File: src/rtl/exe_pkg.sv
// Types and constants shared by the execution-unit arbiter and the execution unit.
package exe_pkg;

  typedef enum logic [1:0] {
    ST_IDLE  = 2'd0,
    ST_ISSUE = 2'd1,
    ST_WAIT  = 2'd2,
    ST_RESP  = 2'd3
  } state_t;

  typedef logic req_id_t;

  localparam int unsigned CNT_W = 3;

  localparam logic [1:0] OP_ADD = 2'd0;
  localparam logic [1:0] OP_SUB = 2'd1;
  localparam logic [1:0] OP_AND = 2'd2;
  localparam logic [1:0] OP_SRA = 2'd3;

endpackage

File: src/rtl/exe_arbiter_if.sv
// Requester, execution-unit and response signals of exe_arbiter; slave is the arbiter side.
interface exe_arbiter_if #(
  parameter int unsigned m = 4,
  parameter int unsigned n = 2
);
  logic         i_req0_valid;
  logic         i_req1_valid;
  logic [n-1:0] i_req0_oper;
  logic [n-1:0] i_req1_oper;
  logic [m-1:0] i_req0_argA;
  logic [m-1:0] i_req0_argB;
  logic [m-1:0] i_req1_argA;
  logic [m-1:0] i_req1_argB;
  logic         o_req0_ready;
  logic         o_req1_ready;
  logic [n-1:0] o_exe_oper;
  logic [m-1:0] o_exe_argA;
  logic [m-1:0] o_exe_argB;
  logic [m-1:0] i_exe_result;
  logic [1:0]   i_exe_status;
  logic         o_rsp_valid;
  logic         i_rsp_ready;
  logic         o_rsp_id;
  logic [m-1:0] o_rsp_result;
  logic [1:0]   o_rsp_status;

  modport slave (
    input  i_req0_valid, i_req1_valid, i_req0_oper, i_req1_oper,
           i_req0_argA, i_req0_argB, i_req1_argA, i_req1_argB,
           i_exe_result, i_exe_status, i_rsp_ready,
    output o_req0_ready, o_req1_ready, o_exe_oper, o_exe_argA, o_exe_argB,
           o_rsp_valid, o_rsp_id, o_rsp_result, o_rsp_status
  );

  modport master (
    output i_req0_valid, i_req1_valid, i_req0_oper, i_req1_oper,
           i_req0_argA, i_req0_argB, i_req1_argA, i_req1_argB,
           i_exe_result, i_exe_status, i_rsp_ready,
    input  o_req0_ready, o_req1_ready, o_exe_oper, o_exe_argA, o_exe_argB,
           o_rsp_valid, o_rsp_id, o_rsp_result, o_rsp_status
  );
endinterface

File: src/rtl/rr_arbiter2.sv
// Two-way grant selection. EXE_ARBITER_RR_EN: round-robin on ties; otherwise requester 0 wins.
module rr_arbiter2
  import exe_pkg::*;
(
  input  logic    i_clk,
  input  logic    i_rsn,
  input  logic    i_valid0,
  input  logic    i_valid1,
  input  logic    i_take,
  output logic    o_gnt_vld,
  output req_id_t o_gnt_id
);

  req_id_t ptr_q;

`ifdef EXE_ARBITER_RR_EN
  // Pointer favours whoever lost the most recent grant.
  always_ff @(posedge i_clk or negedge i_rsn) begin
    if (!i_rsn)      ptr_q <= 1'b0;
    else if (i_take) ptr_q <= ~o_gnt_id;
  end
`else
  logic unused_take;
  assign unused_take = i_take;

  always_ff @(posedge i_clk or negedge i_rsn) begin
    if (!i_rsn) ptr_q <= 1'b0;
    else        ptr_q <= 1'b0;
  end
`endif

  always_comb begin
    o_gnt_vld = i_valid0 | i_valid1;
    o_gnt_id  = 1'b0;
    if (i_valid0 && i_valid1) o_gnt_id = ptr_q;
    else if (i_valid1)        o_gnt_id = 1'b1;
  end

endmodule

File: src/rtl/exe_arbiter.sv
// Shares one execution unit between two requesters, one operation in flight.
// Optional macro EXE_ARBITER_RR_EN selects round-robin instead of fixed priority.
module exe_arbiter
  import exe_pkg::*;
#(
  parameter int unsigned m   = 4,
  parameter int unsigned n   = 2,
  parameter int unsigned LAT = 1
) (
  input  logic         i_clk,
  input  logic         i_rsn,
  exe_arbiter_if.slave bus
);

  state_t           state_q, state_d;
  logic [CNT_W-1:0] cnt_q;
  logic [n-1:0]     oper_q;
  logic [m-1:0]     arga_q, argb_q, result_q;
  logic [1:0]       status_q;
  req_id_t          id_q;
  logic             gnt_vld;
  req_id_t          gnt_id;
  logic             take;

  assign take = (state_q == ST_IDLE) && gnt_vld;

  rr_arbiter2 u_arb (
    .i_clk    (i_clk),
    .i_rsn    (i_rsn),
    .i_valid0 (bus.i_req0_valid),
    .i_valid1 (bus.i_req1_valid),
    .i_take   (take),
    .o_gnt_vld(gnt_vld),
    .o_gnt_id (gnt_id)
  );

  always_ff @(posedge i_clk or negedge i_rsn) begin
    if (!i_rsn) state_q <= ST_IDLE;
    else        state_q <= state_d;
  end

  always_comb begin
    state_d = state_q;
    case (state_q)
      ST_IDLE:  if (gnt_vld) state_d = ST_ISSUE;
      ST_ISSUE: state_d = ST_WAIT;
      ST_WAIT:  if (cnt_q == CNT_W'(1)) state_d = ST_RESP;
      ST_RESP:  if (bus.i_rsp_ready) state_d = ST_IDLE;
      default:  state_d = ST_IDLE;
    endcase
  end

  // Accept pulse is combinational so it lands in the grant cycle; gated while in reset.
  always_comb begin
    bus.o_req0_ready = 1'b0;
    bus.o_req1_ready = 1'b0;
    bus.o_rsp_valid  = 1'b0;
    if (i_rsn) begin
      case (state_q)
        ST_IDLE: begin
          bus.o_req0_ready = gnt_vld && !gnt_id;
          bus.o_req1_ready = gnt_vld && gnt_id;
        end
        ST_RESP: bus.o_rsp_valid = 1'b1;
        default: ;
      endcase
    end
  end

  // Operand capture doubles as the execution-unit drive; result captured on the last wait cycle.
  always_ff @(posedge i_clk or negedge i_rsn) begin
    if (!i_rsn) begin
      cnt_q    <= '0;
      oper_q   <= '0;
      arga_q   <= '0;
      argb_q   <= '0;
      id_q     <= 1'b0;
      result_q <= '0;
      status_q <= '0;
    end else begin
      case (state_q)
        ST_IDLE: if (take) begin
          id_q   <= gnt_id;
          oper_q <= gnt_id ? bus.i_req1_oper : bus.i_req0_oper;
          arga_q <= gnt_id ? bus.i_req1_argA : bus.i_req0_argA;
          argb_q <= gnt_id ? bus.i_req1_argB : bus.i_req0_argB;
        end
        ST_ISSUE: cnt_q <= CNT_W'(LAT);
        ST_WAIT: begin
          cnt_q <= cnt_q - CNT_W'(1);
          if (cnt_q == CNT_W'(1)) begin
            result_q <= bus.i_exe_result;
            status_q <= bus.i_exe_status;
          end
        end
        default: ;
      endcase
    end
  end

  assign bus.o_exe_oper   = oper_q;
  assign bus.o_exe_argA   = arga_q;
  assign bus.o_exe_argB   = argb_q;
  assign bus.o_rsp_id     = id_q;
  assign bus.o_rsp_result = result_q;
  assign bus.o_rsp_status = status_q;

endmodule
File: src/flat_wrapper.sv
// flat-port wrapper written by rule: the top's interface ports become plain ports
module exe_arbiter_flat import exe_pkg::*;
#(
  parameter int unsigned m   = 4,
  parameter int unsigned n   = 2,
  parameter int unsigned LAT = 1
)
  (i_clk, i_rsn, bus_i_req0_valid, bus_i_req1_valid, bus_i_req0_oper, bus_i_req1_oper, bus_i_req0_argA, bus_i_req0_argB, bus_i_req1_argA, bus_i_req1_argB, bus_i_exe_result, bus_i_exe_status, bus_i_rsp_ready, bus_o_req0_ready, bus_o_req1_ready, bus_o_exe_oper, bus_o_exe_argA, bus_o_exe_argB, bus_o_rsp_valid, bus_o_rsp_id, bus_o_rsp_result, bus_o_rsp_status);
  exe_arbiter_if #(.m(m), .n(n)) bus_i ();
  input  logic i_clk;
  input  logic i_rsn;
  input wire logic [$bits(bus_i.i_req0_valid)-1:0] bus_i_req0_valid;
  input wire logic [$bits(bus_i.i_req1_valid)-1:0] bus_i_req1_valid;
  input wire logic [$bits(bus_i.i_req0_oper)-1:0] bus_i_req0_oper;
  input wire logic [$bits(bus_i.i_req1_oper)-1:0] bus_i_req1_oper;
  input wire logic [$bits(bus_i.i_req0_argA)-1:0] bus_i_req0_argA;
  input wire logic [$bits(bus_i.i_req0_argB)-1:0] bus_i_req0_argB;
  input wire logic [$bits(bus_i.i_req1_argA)-1:0] bus_i_req1_argA;
  input wire logic [$bits(bus_i.i_req1_argB)-1:0] bus_i_req1_argB;
  input wire logic [$bits(bus_i.i_exe_result)-1:0] bus_i_exe_result;
  input wire logic [$bits(bus_i.i_exe_status)-1:0] bus_i_exe_status;
  input wire logic [$bits(bus_i.i_rsp_ready)-1:0] bus_i_rsp_ready;
  output wire logic [$bits(bus_i.o_req0_ready)-1:0] bus_o_req0_ready;
  output wire logic [$bits(bus_i.o_req1_ready)-1:0] bus_o_req1_ready;
  output wire logic [$bits(bus_i.o_exe_oper)-1:0] bus_o_exe_oper;
  output wire logic [$bits(bus_i.o_exe_argA)-1:0] bus_o_exe_argA;
  output wire logic [$bits(bus_i.o_exe_argB)-1:0] bus_o_exe_argB;
  output wire logic [$bits(bus_i.o_rsp_valid)-1:0] bus_o_rsp_valid;
  output wire logic [$bits(bus_i.o_rsp_id)-1:0] bus_o_rsp_id;
  output wire logic [$bits(bus_i.o_rsp_result)-1:0] bus_o_rsp_result;
  output wire logic [$bits(bus_i.o_rsp_status)-1:0] bus_o_rsp_status;
  assign bus_i.i_req0_valid = bus_i_req0_valid;
  assign bus_i.i_req1_valid = bus_i_req1_valid;
  assign bus_i.i_req0_oper = bus_i_req0_oper;
  assign bus_i.i_req1_oper = bus_i_req1_oper;
  assign bus_i.i_req0_argA = bus_i_req0_argA;
  assign bus_i.i_req0_argB = bus_i_req0_argB;
  assign bus_i.i_req1_argA = bus_i_req1_argA;
  assign bus_i.i_req1_argB = bus_i_req1_argB;
  assign bus_i.i_exe_result = bus_i_exe_result;
  assign bus_i.i_exe_status = bus_i_exe_status;
  assign bus_i.i_rsp_ready = bus_i_rsp_ready;
  assign bus_o_req0_ready = bus_i.o_req0_ready;
  assign bus_o_req1_ready = bus_i.o_req1_ready;
  assign bus_o_exe_oper = bus_i.o_exe_oper;
  assign bus_o_exe_argA = bus_i.o_exe_argA;
  assign bus_o_exe_argB = bus_i.o_exe_argB;
  assign bus_o_rsp_valid = bus_i.o_rsp_valid;
  assign bus_o_rsp_id = bus_i.o_rsp_id;
  assign bus_o_rsp_result = bus_i.o_rsp_result;
  assign bus_o_rsp_status = bus_i.o_rsp_status;
  exe_arbiter #(.m(m), .n(n), .LAT(LAT)) u_core (.i_clk(i_clk), .i_rsn(i_rsn), .bus(bus_i));
endmodule
File: config.mk
export PLATFORM = ihp-sg13g2
export DESIGN_NAME = exe_arbiter_flat
export DESIGN_NICKNAME = d
export VERILOG_FILES = /design/src/rtl/exe_pkg.sv /design/src/rtl/exe_arbiter_if.sv /design/src/rtl/rr_arbiter2.sv /design/src/rtl/exe_arbiter.sv /design/src/flat_wrapper.sv
export SDC_FILE = /design/constraint.sdc
export NUM_CORES = 1
export LEC_CHECK = 0
export BUFFER_PORTS_ARGS = -buffer_cell sg13g2_buf_1
export CAP_MARGIN = 10
export CELL_PAD_IN_SITES_DETAIL_PLACEMENT = 0
export CELL_PAD_IN_SITES_GLOBAL_PLACEMENT = 1
export CORE_MARGIN = 20
export CORE_UTILIZATION = 40
export DETAILED_ROUTE_END_ITERATION = 16
export GPL_ROUTABILITY_DRIVEN = 0
export PLACE_DENSITY_LB_ADDON = 0.1
export SETUP_SLACK_MARGIN = 0.1
export SYNTH_ARGS = -nofsm -noshare
export SYNTH_HDL_FRONTEND = slang
export SYNTH_HIERARCHICAL = 1
export SYNTH_SLANG_ARGS = --single-unit
File: constraint.sdc
create_clock -name i_clk -period 1.53 [get_ports i_clk]
set_input_delay 0.153 -clock i_clk [delete_from_list [all_inputs] [get_ports i_clk]]
set_output_delay 0.153 -clock i_clk [all_outputs]
set_load 0.1 [all_outputs]
=== After elaboration in Yosys (flattened, before gate mapping) ===
Index checks and enable logic that the tools add are counted.

* Add/sub/neg operators: 1
* Eq/ne operators: 7
* Muxes and demuxes: 16
* Bitwise gates (word level): 1
* Reductions and logical operators: 10

{| class="wikitable"
|+ Operator list
! operator !! count
|-
| $mux 1 || 8
|-
| $mux 2 || 4
|-
| $mux 4 || 2
|-
| $pmux 2 s4 || 1
|-
| $pmux 3 s2 || 1
|-
| $eq 2x2->1 const B || 2
|-
| $logic_and 1x1->1 || 4
|-
| $ne 2x1->1 const B || 2
|-
| $reduce_and 2->1 || 2
|-
| $eq 3x1->1 const B || 1
|-
| $reduce_and 3->1 || 1
|-
| $sub 3x1->3 const B || 1
|-
| $eq 2x1->1 const B || 1
|-
| $logic_not 2->1 || 1
|-
| $ne 2x2->1 const B || 1
|-
| $reduce_bool 2->1 || 1
|-
| $logic_not 1->1 || 1
|-
| $or 1x1->1 || 1
|}

* Bits in registers: 22
* Bits of input ports: 31
* Output and inout bits: 20
* Logic and storage cells: 43

=== Longest topological paths before layout ===
Gate-level depths: netlist (run 1).

* Depth after elaboration: 6
* Mapped depth: 5
* Depth with buffers taken out: 4

=== By module ===
The synthesis (run 1) kept the hierarchy.

{| class="wikitable"
|+ Modules (own cells, without submodules)
! module !! times used !! cells an instance !! area an instance (um^2) !! seq. area each (um^2)
|-
| exe_arbiter || 1 || 85 || 1932.3 || 1077.8
|-
| rr_arbiter2 || 1 || 2 || 18.1 || 0.0
|}

=== Least setup slack after synthesis (run 1) ===
Ideal clock, no wire load.

* Kind: input port to output port
* Start point: in bus_i_req0_valid
* End point: out bus_o_req0_ready
* Data arrival time: 987 ps
* Required time: 1377 ps
* Slack: 390 ps
* Stages: 5
* Path buffers: 1
* Cells stage by stage: or2_1 inv_1 nor3_2 buf_8 and3_1

* Longest elaborated chain between the ends: 6
* Elaborated cells between the ends (all ways): 7
* Classes of those cells: mux (3); bitwise (1); reduce/logical (3)

{| class="wikitable"
|+ RTL lines
! element !! line !! text
|-
| start, declared || flat_wrapper.sv:12 || <nowiki>input wire logic [$bits(bus_i.i_req0_valid)-1:0] bus_i_req0_valid;</nowiki>
|-
| $logic_and 1x1->1 || rr_arbiter2.sv:35 || <nowiki>if (i_valid0 && i_valid1) o_gnt_id = ptr_q;</nowiki>
|-
| $mux 1 || rr_arbiter2.sv:35 ||
|-
| $logic_not 1->1 || exe_arbiter.sv:61 || <nowiki>bus.o_req0_ready = gnt_vld && !gnt_id;</nowiki>
|-
| $logic_and 1x1->1 (*) || exe_arbiter.sv:61 ||
|-
| $mux 1 (*) || exe_arbiter.sv:59 || <nowiki>case (state_q)</nowiki>
|-
| $mux 1 (*) || exe_arbiter.sv:58 || <nowiki>if (i_rsn) begin</nowiki>
|-
| end, declared || flat_wrapper.sv:23 || <nowiki>output wire logic [$bits(bus_i.o_req0_ready)-1:0] bus_o_req0_ready;</nowiki>
|}

Mark *: on every way between the ends. The rest lies on a longest branch, timed or not.

=== Worst setup path after layout (run 1) ===
* Start point: reg u_core.state_q[0]
* End point: out bus_o_req1_ready

* Longest elaborated chain between the ends: 3

{| class="wikitable"
|+ RTL lines
! element !! line !! text
|-
| start, declared || exe_arbiter.sv:15 || <nowiki>state_t state_q, state_d;</nowiki>
|-
| start signal, assigned || exe_arbiter.sv:39 || <nowiki>else state_q <= state_d;</nowiki>
|-
| $logic_not 2->1 || exe_arbiter.sv:59 ||
|-
| $mux 1 || exe_arbiter.sv:59 ||
|-
| $mux 1 || exe_arbiter.sv:58 ||
|-
| end, declared || flat_wrapper.sv:24 || <nowiki>output wire logic [$bits(bus_i.o_req1_ready)-1:0] bus_o_req1_ready;</nowiki>
|}

No other way between the ends.

==> results of run 1 <==
[report_power, final]
group | switching (uW) | internal [uW]
logic | 1040 | 389
clock network | 127 | 124
registers | 106 | 1170
total | 1270 | 1690
[placed cells by master (no fill, tap or decap), drive strengths merged]
| cell | count |
|---|---|
| buf | 65 |
| mux2 | 27 |
| dfrbpq | 22 |
| inv | 6 |
| nor2b | 6 |
| o21ai | 5 |
| and3 | 3 |
| a21oi | 3 |
| or2 | 2 |
| nand3 | 2 |
| nor3 | 2 |
| nand2b | 2 |
| nor2 | 1 |
| and2 | 1 |
| nor4 | 1 |
| a21o | 1 |
| or3 | 1 |
[cell families (layout without fill, tap and decap cells)]
family	count (synthesis)	count (layout)	synth area share [%]
AO/OA/AOI/OAI	9	9	4.372
buffers and inverters	8	71	3.442
flip-flops	22	22	55.26
multiplexers	27	27	25.12
AND/OR/NAND/NOR	21	21	11.81
[layer usage]
metal / global-route usage [%] / part of all wire (%) / vias up
Metal4: 0 / 0.68 / 0
Metal1: - / - / 448
Metal5: 0 / 0 / -
Metal2: 10.62 / 49 / 359
Metal3: 7.888 / 50 / 4
[through the flow]
step,area [um2],std cells,setup slack (ns),utilization [%]
floorplan,1950,87,0.3901,-
global placement,2375,143,0.3388,53.10
detailed placement,2375,143,0.3158,53.10
CTS,2459,150,0.2703,54.97
global route,2459,150,0.2059,54.97
finish,2459,150,0.2896,54.97
[synthesized netlist by cell type, types with 2 or more instances]
master and n:
o21ai_1 5, inv_1 4, and3_1 3, mux2_1 27
dfrbpq_1 22, a21oi_1 3, nand3_1 2, buf_1 3
nor2b_1 6, or2_1 2
[area by class of cell]
type,instances,area [um2],area share [%]
clock inverters,2,10.89,0.4428
multi-input cells,57,805.6,32.77
repair buffers,60,469.9,19.11
inverters,4,21.77,0.8856
flip-flops and latches,22,1078,43.84
clock buffers,5,72.58,2.952
[worst max-delay path: cells and delay by family, from the launching register on]
family                 cells  cell delay [ns]
and+or+nand+nor            2             0.44
DFF                        1             0.24
buffers and inverters      1             0.22
[how the worst max path moves through the flow]
stage | slack (ns) | endpoint | from
after floorplan | 0.39 | bus_o_req0_ready | bus_i_req0_valid
after global placement | 0.34 | u_core/bus.o_exe_argA[1] | bus_i_req1_valid
after detailed placement | 0.32 | u_core/bus.o_exe_argA[2] | bus_i_req1_valid
after CTS | 0.27 | bus_o_req1_ready | u_core/state_q[0]
after global routing | 0.21 | bus_o_req1_ready | u_core/state_q[0]
final | 0.29 | bus_o_req1_ready | u_core/state_q[0]
[registers in the layout, indices dropped and copies added, names as in the netlist]
name,count
u_core/bus.o_exe_argB,4
u_core/cnt_q,3
u_core/bus.o_rsp_result,4
u_core/bus.o_exe_oper,2
u_core/state_q,2
u_core/bus.o_rsp_status,2
u_core/bus.o_exe_argA,4
u_core/bus.o_rsp_id,1
==> metrics.md, run 1 <==
| Metric | Value |
|---|---|
| Status | finished, final reports clean |
| Mapped cell area | 1950 um2 |
| Post-DR wirelength/cell | 25.36 um |
| Slowest CP cell | nor3_2 |
| Cells on worst reg2reg path | 3 |
| Filler instances | 264 |
| Die Wd | 109.8 um |
| Hold/Removal Path Class | in2reg |
| Clk root buf | buf_4 |
| Hpwl dp | 3.062 mm |
| Measured slew at the worst slew-check pin | 0.4295 ns |
| CP peak stage delay | 0.26 ns |
| Hold depth | 2 |
| Ys flop type | dfrbpq_1 |
| CTS resizes | 0 |
| Setup crit end kind | output pin |
| DRT iter0 DRCs | 21 |
| TritonCTS clock tree | done |
| Hold Crit Start | bus_i_exe_result[3] |
| Metal4 WL | 26 um |
| CTS clk-pin slew, worst paths | 0.05 ns |
| Routed via count | 811 |
| Num tapcells | 0 |
| Arrival @ worst endpoint | 1.09 ns |
| Critical Path RT | 1.38 ns |
| Largest net degree at the start of global routing | 9 |
| Post-CTS Hold Buffers | 0 |
| WL Metal3 | 1.907 mm |
| CP max FO | 7 |
| Gr usage total | 4.547% |
| Worst R2R Setup Slack | 0.51 ns |
| Clk sinks | 22 |
| Min cycle time layout | 1.240 ns |
| # port buffers | 50 |
| Crit Path Class | reg2out |
| Period Utilization, post-route | 81.07% |
| Tot Pwr | 2958 uW |
| Num CTS Buffers | 5 |
| Total grt overflow | 0 |
| Worst IR Drop VDD | 5.231 mV |
| Setup Viol. Count Final | 0 |
| Diode count | 0 |
| Wire length on Metal2 | 1.871 mm |
| Post-CTS Setup Inserts | 0 |
| Residual DRC | 0 |
| Wire length of the first global-routing pass | 5.889 mm |
| Mean area per synthesized cell | 22.42 um2 |
| I/O pin total | 51 |
| Initial core utilization | 43.61% |
| Power Density | 1203 nW/um2 |
| Initial DRT Pass Iterations | 4 |
| Reg-to-Reg Start | u_core/cnt_q[1] |
| Antenna viol nets, final | 0 |
| RR Endpoint | u_core/bus.o_rsp_status[1] |
| Final Routed Wirelength | 3.804 mm |
| Flops & latches, synth | 22 |
| Fin Hold WS | 0.1458 ns |
| Slew margin rel. | 82.87% |
| Pins Over Slew Limit | 0 |
| Post-synth top area share | 55.26% |
| Sequential fraction of the synthesis area | 55.26% |
| Peak Freq | 806.2 MHz |
| Pins over their fanout limit | 0 |
| Clock Latency Late Sink | 0.19 ns |
| H-tree depth | 2 |
| Initial antenna violation count | 0 |
| Mapped Cells | 87 |
| Synthesis Warnings | 5 |
| Cell variety after synth | 20 |
| Worst Hold End | u_core/bus.o_rsp_result[3] |
| Top cell type by total area after synthesis | dfrbpq_1 |
| Vias per cell | 5.407 |
| Clk buf depth | 2 |
| Vias in the first global route | 882 |
| Final Hold Fails | 0 |
| Die H | 109.8 um |
| Nets | 181 |
| Synth area leaders | dfrbpq_1, mux2_1, nor2b_1, o21ai_1, and3_1 |
| Max-cap violations | 0 |
| Ordered list of cells on the worst path | nor3_2 > and3_1 > buf_2 |
| Net Count, Synth | 118 |
| P&R area growth vs syn | 26.05% |
| Unrepaired setup endpoints after global routing | false |
| CP startpoint kind | register |
| Clock skew | 0.003810 ns |
| Core ar. | 4473 um2 |
| Rows | 17 |
| Setup TNS | 0 ns |
| Leakage | 0.1368 uW |
| Die area | 12060 um2 |
| Fraction of layout cells with a size suffix above 1 | 8.000% |
(Power assumes the default switching activity.)
==> inputs of run 2 (changes only) <==
--- a/config.mk
+++ b/config.mk
@@ -5,12 +5,13 @@
 export SDC_FILE = /design/constraint.sdc
 export NUM_CORES = 1
 export LEC_CHECK = 0
+export ABC_AREA = 1
 export BUFFER_PORTS_ARGS = -buffer_cell sg13g2_buf_1
 export CAP_MARGIN = 10
 export CELL_PAD_IN_SITES_DETAIL_PLACEMENT = 0
 export CELL_PAD_IN_SITES_GLOBAL_PLACEMENT = 1
 export CORE_MARGIN = 20
-export CORE_UTILIZATION = 40
+export CORE_UTILIZATION = 37
 export DETAILED_ROUTE_END_ITERATION = 16
 export GPL_ROUTABILITY_DRIVEN = 0
 export PLACE_DENSITY_LB_ADDON = 0.1
==> constraint.sdc (replaced) <==
create_clock -name i_clk -period 1.3 [get_ports i_clk]
set_input_delay 0.13 -clock i_clk [delete_from_list [all_inputs] [get_ports i_clk]]
set_output_delay 0.13 -clock i_clk [all_outputs]
set_load 0.1 [all_outputs]
==> metrics.md, run 2 <==
| Metric | Value |
|---|---|
| Leakage | 0.1789 uW (+31%) |
| Largest net degree at the start of global routing | 9 (unchanged) |
| Seq pwr share | 43.9% (+0.7 points) |
| Mapped cell area | 2103 um2 (+7.8%) |
| Power Density | 1298 nW/um2 (+7.8%) |
| Pins Over Slew Limit | 0 (unchanged) |
| Hpwl dp | 3.623 mm (+18%) |
| Max-cap violations | 0 (unchanged) |
| Num tapcells | 0 (unchanged) |
| Setup crit end kind | output pin |
| Net Count, Synth | 176 (+49%) |
| Wire length of the first global-routing pass | 6.840 mm (+16%) |
| CP peak stage delay | 0.25 ns (about the same) |
| Initial antenna violation count | 0 (unchanged) |
| Clock Latency Late Sink | 0.19 ns (about the same) |
| # port buffers | 50 (unchanged) |
| Combinational fraction of design power | 47.4% (-0.9 points) |
| Final Hold Fails | 0 (unchanged) |
| Commonest cells in the synthesized netlist | nand2_1, inv_1, o21ai_1 |
| CP max FO | 7 (unchanged) |
| Die H | 115.4 um (+5.1%) |
| Total grt overflow | 0 (unchanged) |
| Critical Path RT | 1.17 ns (-0.21 ns) |
| DRT iter0 DRCs | 47 (+120%) |
| Synth area leaders | dfrbpq_1, nand2_1, o21ai_1, inv_1, nand3_1 |
| Reg-to-Reg Start | u_core/state_q[0] |
| Fraction of layout cells with a size suffix above 1 | 10.38% (+2.4 points) |
| CTS clk-pin slew, worst paths | 0.04 ns (about the same) |
| Pins over their fanout limit | 0 (unchanged) |
| Simple-gate share of the synthesized area | 25.63% (+14 points) |
| Residual DRC | 0 (unchanged) |
| Rows | 19 (+2) |
| Peak Freq | 932.2 MHz |
| P&R area growth vs syn | 24.85% |
| Mapped Cells | 145 (+67%) |
| Arrival @ worst endpoint | 0.94 ns (-0.15 ns) |
| Xor/xnor cell area share of the yosys netlist | 0.6903% (+0.69 points) |
| Initial core utilization | 39.10% (-4.5 points) |
| Crit Path Class | reg2out |
| Switching pwr | 1557 uW (+22%) |
| CP startpoint kind | register |
| Most common cell after layout, fill and taps aside | buf_1 |
| RR Endpoint | u_core/bus.o_exe_argA[1] |
| Buf+Inv Stages, Crit Path | 2 (+1) |
| Die area | 13310 um2 (+10%) |
| Synthesis Warnings | 5 (unchanged) |
| Most frequent cells in the layout | buf_1, nand2_1, inv_1 |
| Final Routed Wirelength | 4.412 mm (+16%) |
| Measured slew at the worst slew-check pin | 0.4321 ns (+0.002597 ns) |
| Post-route design area | 2625 um2 (+6.8%) |
| Hold/Removal Path Class | in2reg |
| Fin Hold WS | 0.1078 ns (-0.03794 ns) |
| Slowest CP cell | dfrbpq_1 |
| Sequential fraction of the synthesis area | 51.25% (-4.0 points) |
| Post-synth top area share | 51.25% (-4.0 points) |
| Gr usage total | 4.699% (+0.15 points) |
| Mean area per synthesized cell | 14.50 um2 (-35%) |
| Clk root buf | buf_4 |
| Largest family of logic cells by synthesized area | simple AND/OR/NAND/NOR gates |
| Ordered list of cells on the worst path | nor3_2 > buf_2 > nand2_2 > nor2_2 > buf_8 |
| Unrepaired setup endpoints after global routing | false |
| Critical path capture point | bus_o_req0_ready |
| Clk sinks | 22 (unchanged) |
| Worst IR Drop VDD | 8.873 mV (+70%) |
| I/O pin total | 51 (unchanged) |
| Status | finished, final reports clean |
| Vias in the first global route | 1077 (+22%) |
| Routed via count | 1069 (+32%) |
| Cell variety after synth | 21 (+5.0%) |
| Dpl cell area | 2518 um2 (+6.0%) |
| Crit path depth | 5 (+2) |
| Clk buf depth | 2 (unchanged) |
| H-tree depth | 2 (unchanged) |
| Nets | 243 (+34%) |
| Num CTS Buffers | 5 (unchanged) |
| Compound-cell area share of the yosys netlist | 10.79% (+6.4 points) |
| Flops & latches, synth | 22 (unchanged) |
| Vias per cell | 5.042 (-6.7%) |
| Die Wd | 115.4 um (+5.1%) |
| Worst R2R Setup Slack | 0.29 ns (-0.22 ns) |
| Top cell type by total area after synthesis | dfrbpq_1 |
| Post-DR wirelength/cell | 20.81 um (-18%) |
| Min cycle time layout | 1.073 ns |
| Setup Viol. Count Final | 0 (unchanged) |
| Crit. Startpoint | u_core/state_q[0] |
| Ys flop type | dfrbpq_1 |
| Post-CTS Hold Buffers | 0 (unchanged) |
| Slew margin rel. | 82.77% (-0.10 points) |
| Most common cell in the netlist | nand2_1 |
| Core ar. | 5378 um2 (+20%) |
| Pint | 1850 uW (+9.7%) |
| Post-synthesis mux area share | 0% (-25 points) |
| Clock skew | 0.001475 ns (-0.002334 ns) |
| TritonCTS clock tree | done |
| Period Utilization, post-route | 82.52% |
| Cells on worst reg2reg path | 6 (+3) |
| Initial DRT Pass Iterations | 4 (unchanged) |
| Clock share of power | 8.7% (+0.2 points) |
| Switch share | 45.71% (+2.7 points) |
| Antenna viol nets, final | 0 (unchanged) |
| Diode count | 0 (unchanged) |
| Setup TNS | 0 ns (unchanged) |
| Cell family with most CP delay | simple AND/OR/NAND/NOR gates |
## run 2: changes by cell type after synthesis, sizes merged, moves of 5 or more
cell and delta:
mux2 -27, nand2 +45, inv +24, o21ai +18
nor2b -5, nand3 +7
## run 2: worst min path at each step
stage	slack, ns	cells after the start	from	to
after detailed placement	0.28	2	u_core/bus.o_rsp_status[1]	u_core/bus.o_rsp_status[1]
after CTS	0.1	3	bus_i_exe_status[1]	u_core/bus.o_rsp_status[1]
final	0.11	3	bus_i_exe_status[1]	u_core/bus.o_rsp_status[1]
after global placement	0.27	2	u_core/bus.o_rsp_result[0]	u_core/bus.o_rsp_result[0]
after global routing	0.11	3	bus_i_exe_result[1]	u_core/bus.o_rsp_result[1]
after floorplan	0.23	0	i_rsn	u_core/bus.o_exe_argA[0]
## run 2: worst min-delay path: cells and delay by family
kind          cells  cell delay [ns]
simple gates      2             0.08
buf+inv           1             0.05
## run 2: repair_timing
action                                  in CTS  in global routing
setup buffers                                0                  3
gates resized for setup                      0                  0
endpoints found under the setup margin       0                  1
## run 2: power groups by stage
stage	clock (uW)	combinational, uW	sequential [uW]
2_1_floorplan	0	535	2320
5_1_grt	337	1720	1520
6_report	297	1610	1500
4_1_cts	310	1620	1500
3_5_place_dp	0	1620	1510
3_3_place_gp	0	1600	1510
## run 2: routing by layer
layer | wire [um] | share of wire [%] | vias up | track usage [%]
Metal4 | 3 | 0.068 | 0 | 0
Metal2 | 2384 | 54 | 468 | 11.30
Metal3 | 2024 | 46 | 2 | 7.900
Metal5 | 0 | 0 | - | 0
Metal1 | - | - | 599 | -
## run 2: cell type report
type / instances / area [um2]
clock buffer: 5 / 72.58
timing repair buffer: 65 / 513.5
multi-input combinational: 90 / 783.8
inverter: 28 / 166.9
sequential: 22 / 1078
clock inverter: 2 / 10.89
fill: 344 / 2752
## run 2: through the flow
stage               worst slack [ns]  utilization, %  instances  power (uW)
floorplan                     0.2273               -        145        2857
global placement              0.3550           46.83        202        3111
detailed placement            0.3027           46.83        202        3128
CTS                           0.1310           48.38        209        3429
global route                  0.1572           48.82        212        3576
finish                        0.2273           48.82        212        3407
## run 2: logic make-up after synthesis
group	after synthesis
XOR/XNOR	1
flip-flops	22
AO/OA/AOI/OAI	25
AND/OR/NAND/NOR	64
buffers and inverters	33
==> inputs of run 3 (changes only) <==
==> constraint.sdc (replaced) <==
create_clock -name i_clk -period 1 [get_ports i_clk]
set_input_delay 0.1 -clock i_clk [delete_from_list [all_inputs] [get_ports i_clk]]
set_output_delay 0.1 -clock i_clk [all_outputs]
set_load 0.1 [all_outputs]
==> metrics.md, run 3 (same netlist as run 2, synthesis figures left out) <==
| Metric | Value |
|---|---|
| Setup Viol. Count Final | 0 (unchanged) |
| Worst IR Drop VDD | 8.165 mV (-8.0%) |
| Initial antenna violation count | 0 (unchanged) |
| Slowest CP cell | dfrbpq_2 |
| Reg-to-Reg Start | u_core/state_q[0] |
| Most common cell after layout, fill and taps aside | buf_1 |
| Peak Freq | 1098 MHz |
| Antenna viol nets, final | 0 (unchanged) |
| Arrival @ worst endpoint | 0.81 ns (-0.13 ns) |
| RR Endpoint | u_core/bus.o_exe_oper[0] |
| Clk buf depth | 2 (unchanged) |
| Ordered list of cells on the worst path | buf_1 > buf_2 > and3_1 > buf_8 |
| Leakage | 0.1758 uW (-1.7%) |
| Slew margin rel. | 91.11% (+8.3 points) |
| CP max FO | 6 (-1) |
| Clk sinks | 22 (unchanged) |
| Post-CTS Hold Buffers | 0 (unchanged) |
| Clk root buf | buf_4 |
| Pins Over Slew Limit | 0 (unchanged) |
| Residual DRC | 0 (unchanged) |
| Core ar. | 5378 um2 (unchanged) |
| Unrepaired setup endpoints after global routing | true |
| Total grt overflow | 0 (unchanged) |
| Fin worst setup slack | 0.08946 ns (-0.1378 ns) |
| Post-DR wirelength/cell | 20.22 um (-2.8%) |
| Cells on worst reg2reg path | 5 (-1) |
| H-tree depth | 2 (unchanged) |
| Worst R2R Setup Slack | 0.11 ns (-0.18 ns) |
| Largest net degree at the start of global routing | 9 (unchanged) |
| Most frequent cells in the layout | buf_1, nand2_1, inv_1 |
| Layout Utilization | 51.15% (+2.3 points) |
| Rows | 19 (unchanged) |
| DRT iter0 DRCs | 17 (-64%) |
| Die H | 115.4 um (unchanged) |
| Crit. Startpoint | u_core/state_q[0] |
| Clock skew | 0.004845 ns (+0.003370 ns) |
| Power Density | 1684 nW/um2 (+30%) |
| Metal4 WL | 0 um (-100%) |
| Placement Setup Slack | 0.08256 ns (-0.2202 ns) |
| CP peak stage delay | 0.19 ns (-0.06 ns) |
| Tot Pwr | 4632 uW (+36%) |
| CTS clk-pin slew, worst paths | 0.04 ns (about the same) |
| Setup crit end kind | output pin |
| Wire length on Metal2 | 2.375 mm (-0.38%) |
| Filler instances | 336 (-2.3%) |
| Initial core utilization | 39.10% (unchanged) |
| Dpl cell area | 2586 um2 (+2.7%) |
| Initial DRT Pass Iterations | 2 (-2) |
| Routed via count | 1057 (-1.1%) |
| Num tapcells | 0 (unchanged) |
| Die area | 13310 um2 (unchanged) |
| Cell family with most CP delay | buffers and inverters |
| Buf+Inv Stages, Crit Path | 3 (+1) |
| # port buffers | 50 (unchanged) |
| Max-cap violations | 0 (unchanged) |
| I/O pin total | 51 (unchanged) |
| P&R area growth vs syn | 30.80% |
| Diode count | 0 (unchanged) |
| Gr usage total | 4.714% (+0.015 points) |
| Final Hold Fails | 0 (unchanged) |
| Wire length of the first global-routing pass | 6.962 mm (+1.8%) |
| Final Routed Wirelength | 4.428 mm (+0.36%) |
| Pins over their fanout limit | 0 (unchanged) |
| Critical path capture point | bus_o_rsp_valid |
| Setup TNS | 0 ns (unchanged) |
| Crit Path Class | reg2out |
| Die Wd | 115.4 um (unchanged) |
| Hpwl dp | 3.568 mm (-1.5%) |
| Hold/Removal Path Class | in2reg |
| Crit path depth | 4 (-1) |
| Min cycle time layout | 0.9105 ns |
| Period Utilization, post-route | 91.05% |
| Critical Path RT | 0.90 ns (-0.27 ns) |
| Measured slew at the worst slew-check pin | 0.2230 ns (-0.2091 ns) |
| Status | finished, final reports clean |
| Vias per cell | 4.826 (-4.3%) |
| Num CTS Buffers | 5 (unchanged) |
| WL Metal3 | 2.053 mm (+1.4%) |
| CP startpoint kind | register |
| Fraction of layout cells with a size suffix above 1 | 22.37% (+12 points) |
| Vias in the first global route | 1151 (+6.9%) |
| Nets | 250 (+2.9%) |
| Post-route design area | 2751 um2 (+4.8%) |
| Clock Latency Late Sink | 0.19 ns (about the same) |
| TritonCTS clock tree | done |
## run 3: changes by cell type in the layout (fill, tap and decap cells not counted), sizes merged
cell	change
buf	+7
## run 3: area by class of cell
type / count / area, um2 / area share, %
clock buffer: 5 / 72.58 / 2.639
inverter: 28 / 168.7 / 6.135
timing repair buffer: 72 / 629.6 / 22.89
multi-input combinational: 90 / 787.5 / 28.63
sequential: 22 / 1081 / 39.31
clock inverter: 2 / 10.89 / 0.3958
## run 3: per-stage QoR
step	cells	hold slack [ns]
4_1_cts	213	0.07468
5_1_grt	219	0.07911
3_3_place_gp	202	0.2716
6_report	219	0.07759
3_5_place_dp	202	0.2757
2_1_floorplan	145	0.1970
## run 3: timing repair
action / in CTS / in global routing
setup endpoints to repair: 2 / 19
setup buffers: 4 / 6
pin swaps: 1 / 3
gates resized for setup: 1 / 2
## run 3: routing by layer
metal   vias up  track usage (%)  share of wire [%]
Metal3        0            8.110                 46
Metal5        -                0                  0
Metal2      441            11.09                 54
Metal1      616                -                  -
Metal4        0                0                  0
## run 3: how the worst min path moves through the flow
stage                        start                         end  slack [ns]  cells after the start
6_report       bus_i_exe_status[1]  u_core/bus.o_rsp_status[1]        0.08                      3
5_1_grt        bus_i_exe_status[0]  u_core/bus.o_rsp_status[0]        0.08                      3
4_1_cts        bus_i_exe_status[1]  u_core/bus.o_rsp_status[1]        0.07                      3
3_5_place_dp   bus_i_exe_status[1]  u_core/bus.o_rsp_status[1]        0.28                      3
3_3_place_gp   bus_i_exe_status[1]  u_core/bus.o_rsp_status[1]        0.27                      3
2_1_floorplan                i_rsn    u_core/bus.o_exe_argA[0]        0.20                      0
## run 3: where the power goes
part           switching [uW]  total [uW]  internal [uW]
Sequential                138        1930           1790
Combinational            1740        2310            573
Clock                     203         393            190
## run 3: worst min-delay path, delay by kind of cell
family                 cells  cell delay, ns
and+or+nand+nor            2            0.08
buffers and inverters      1            0.05
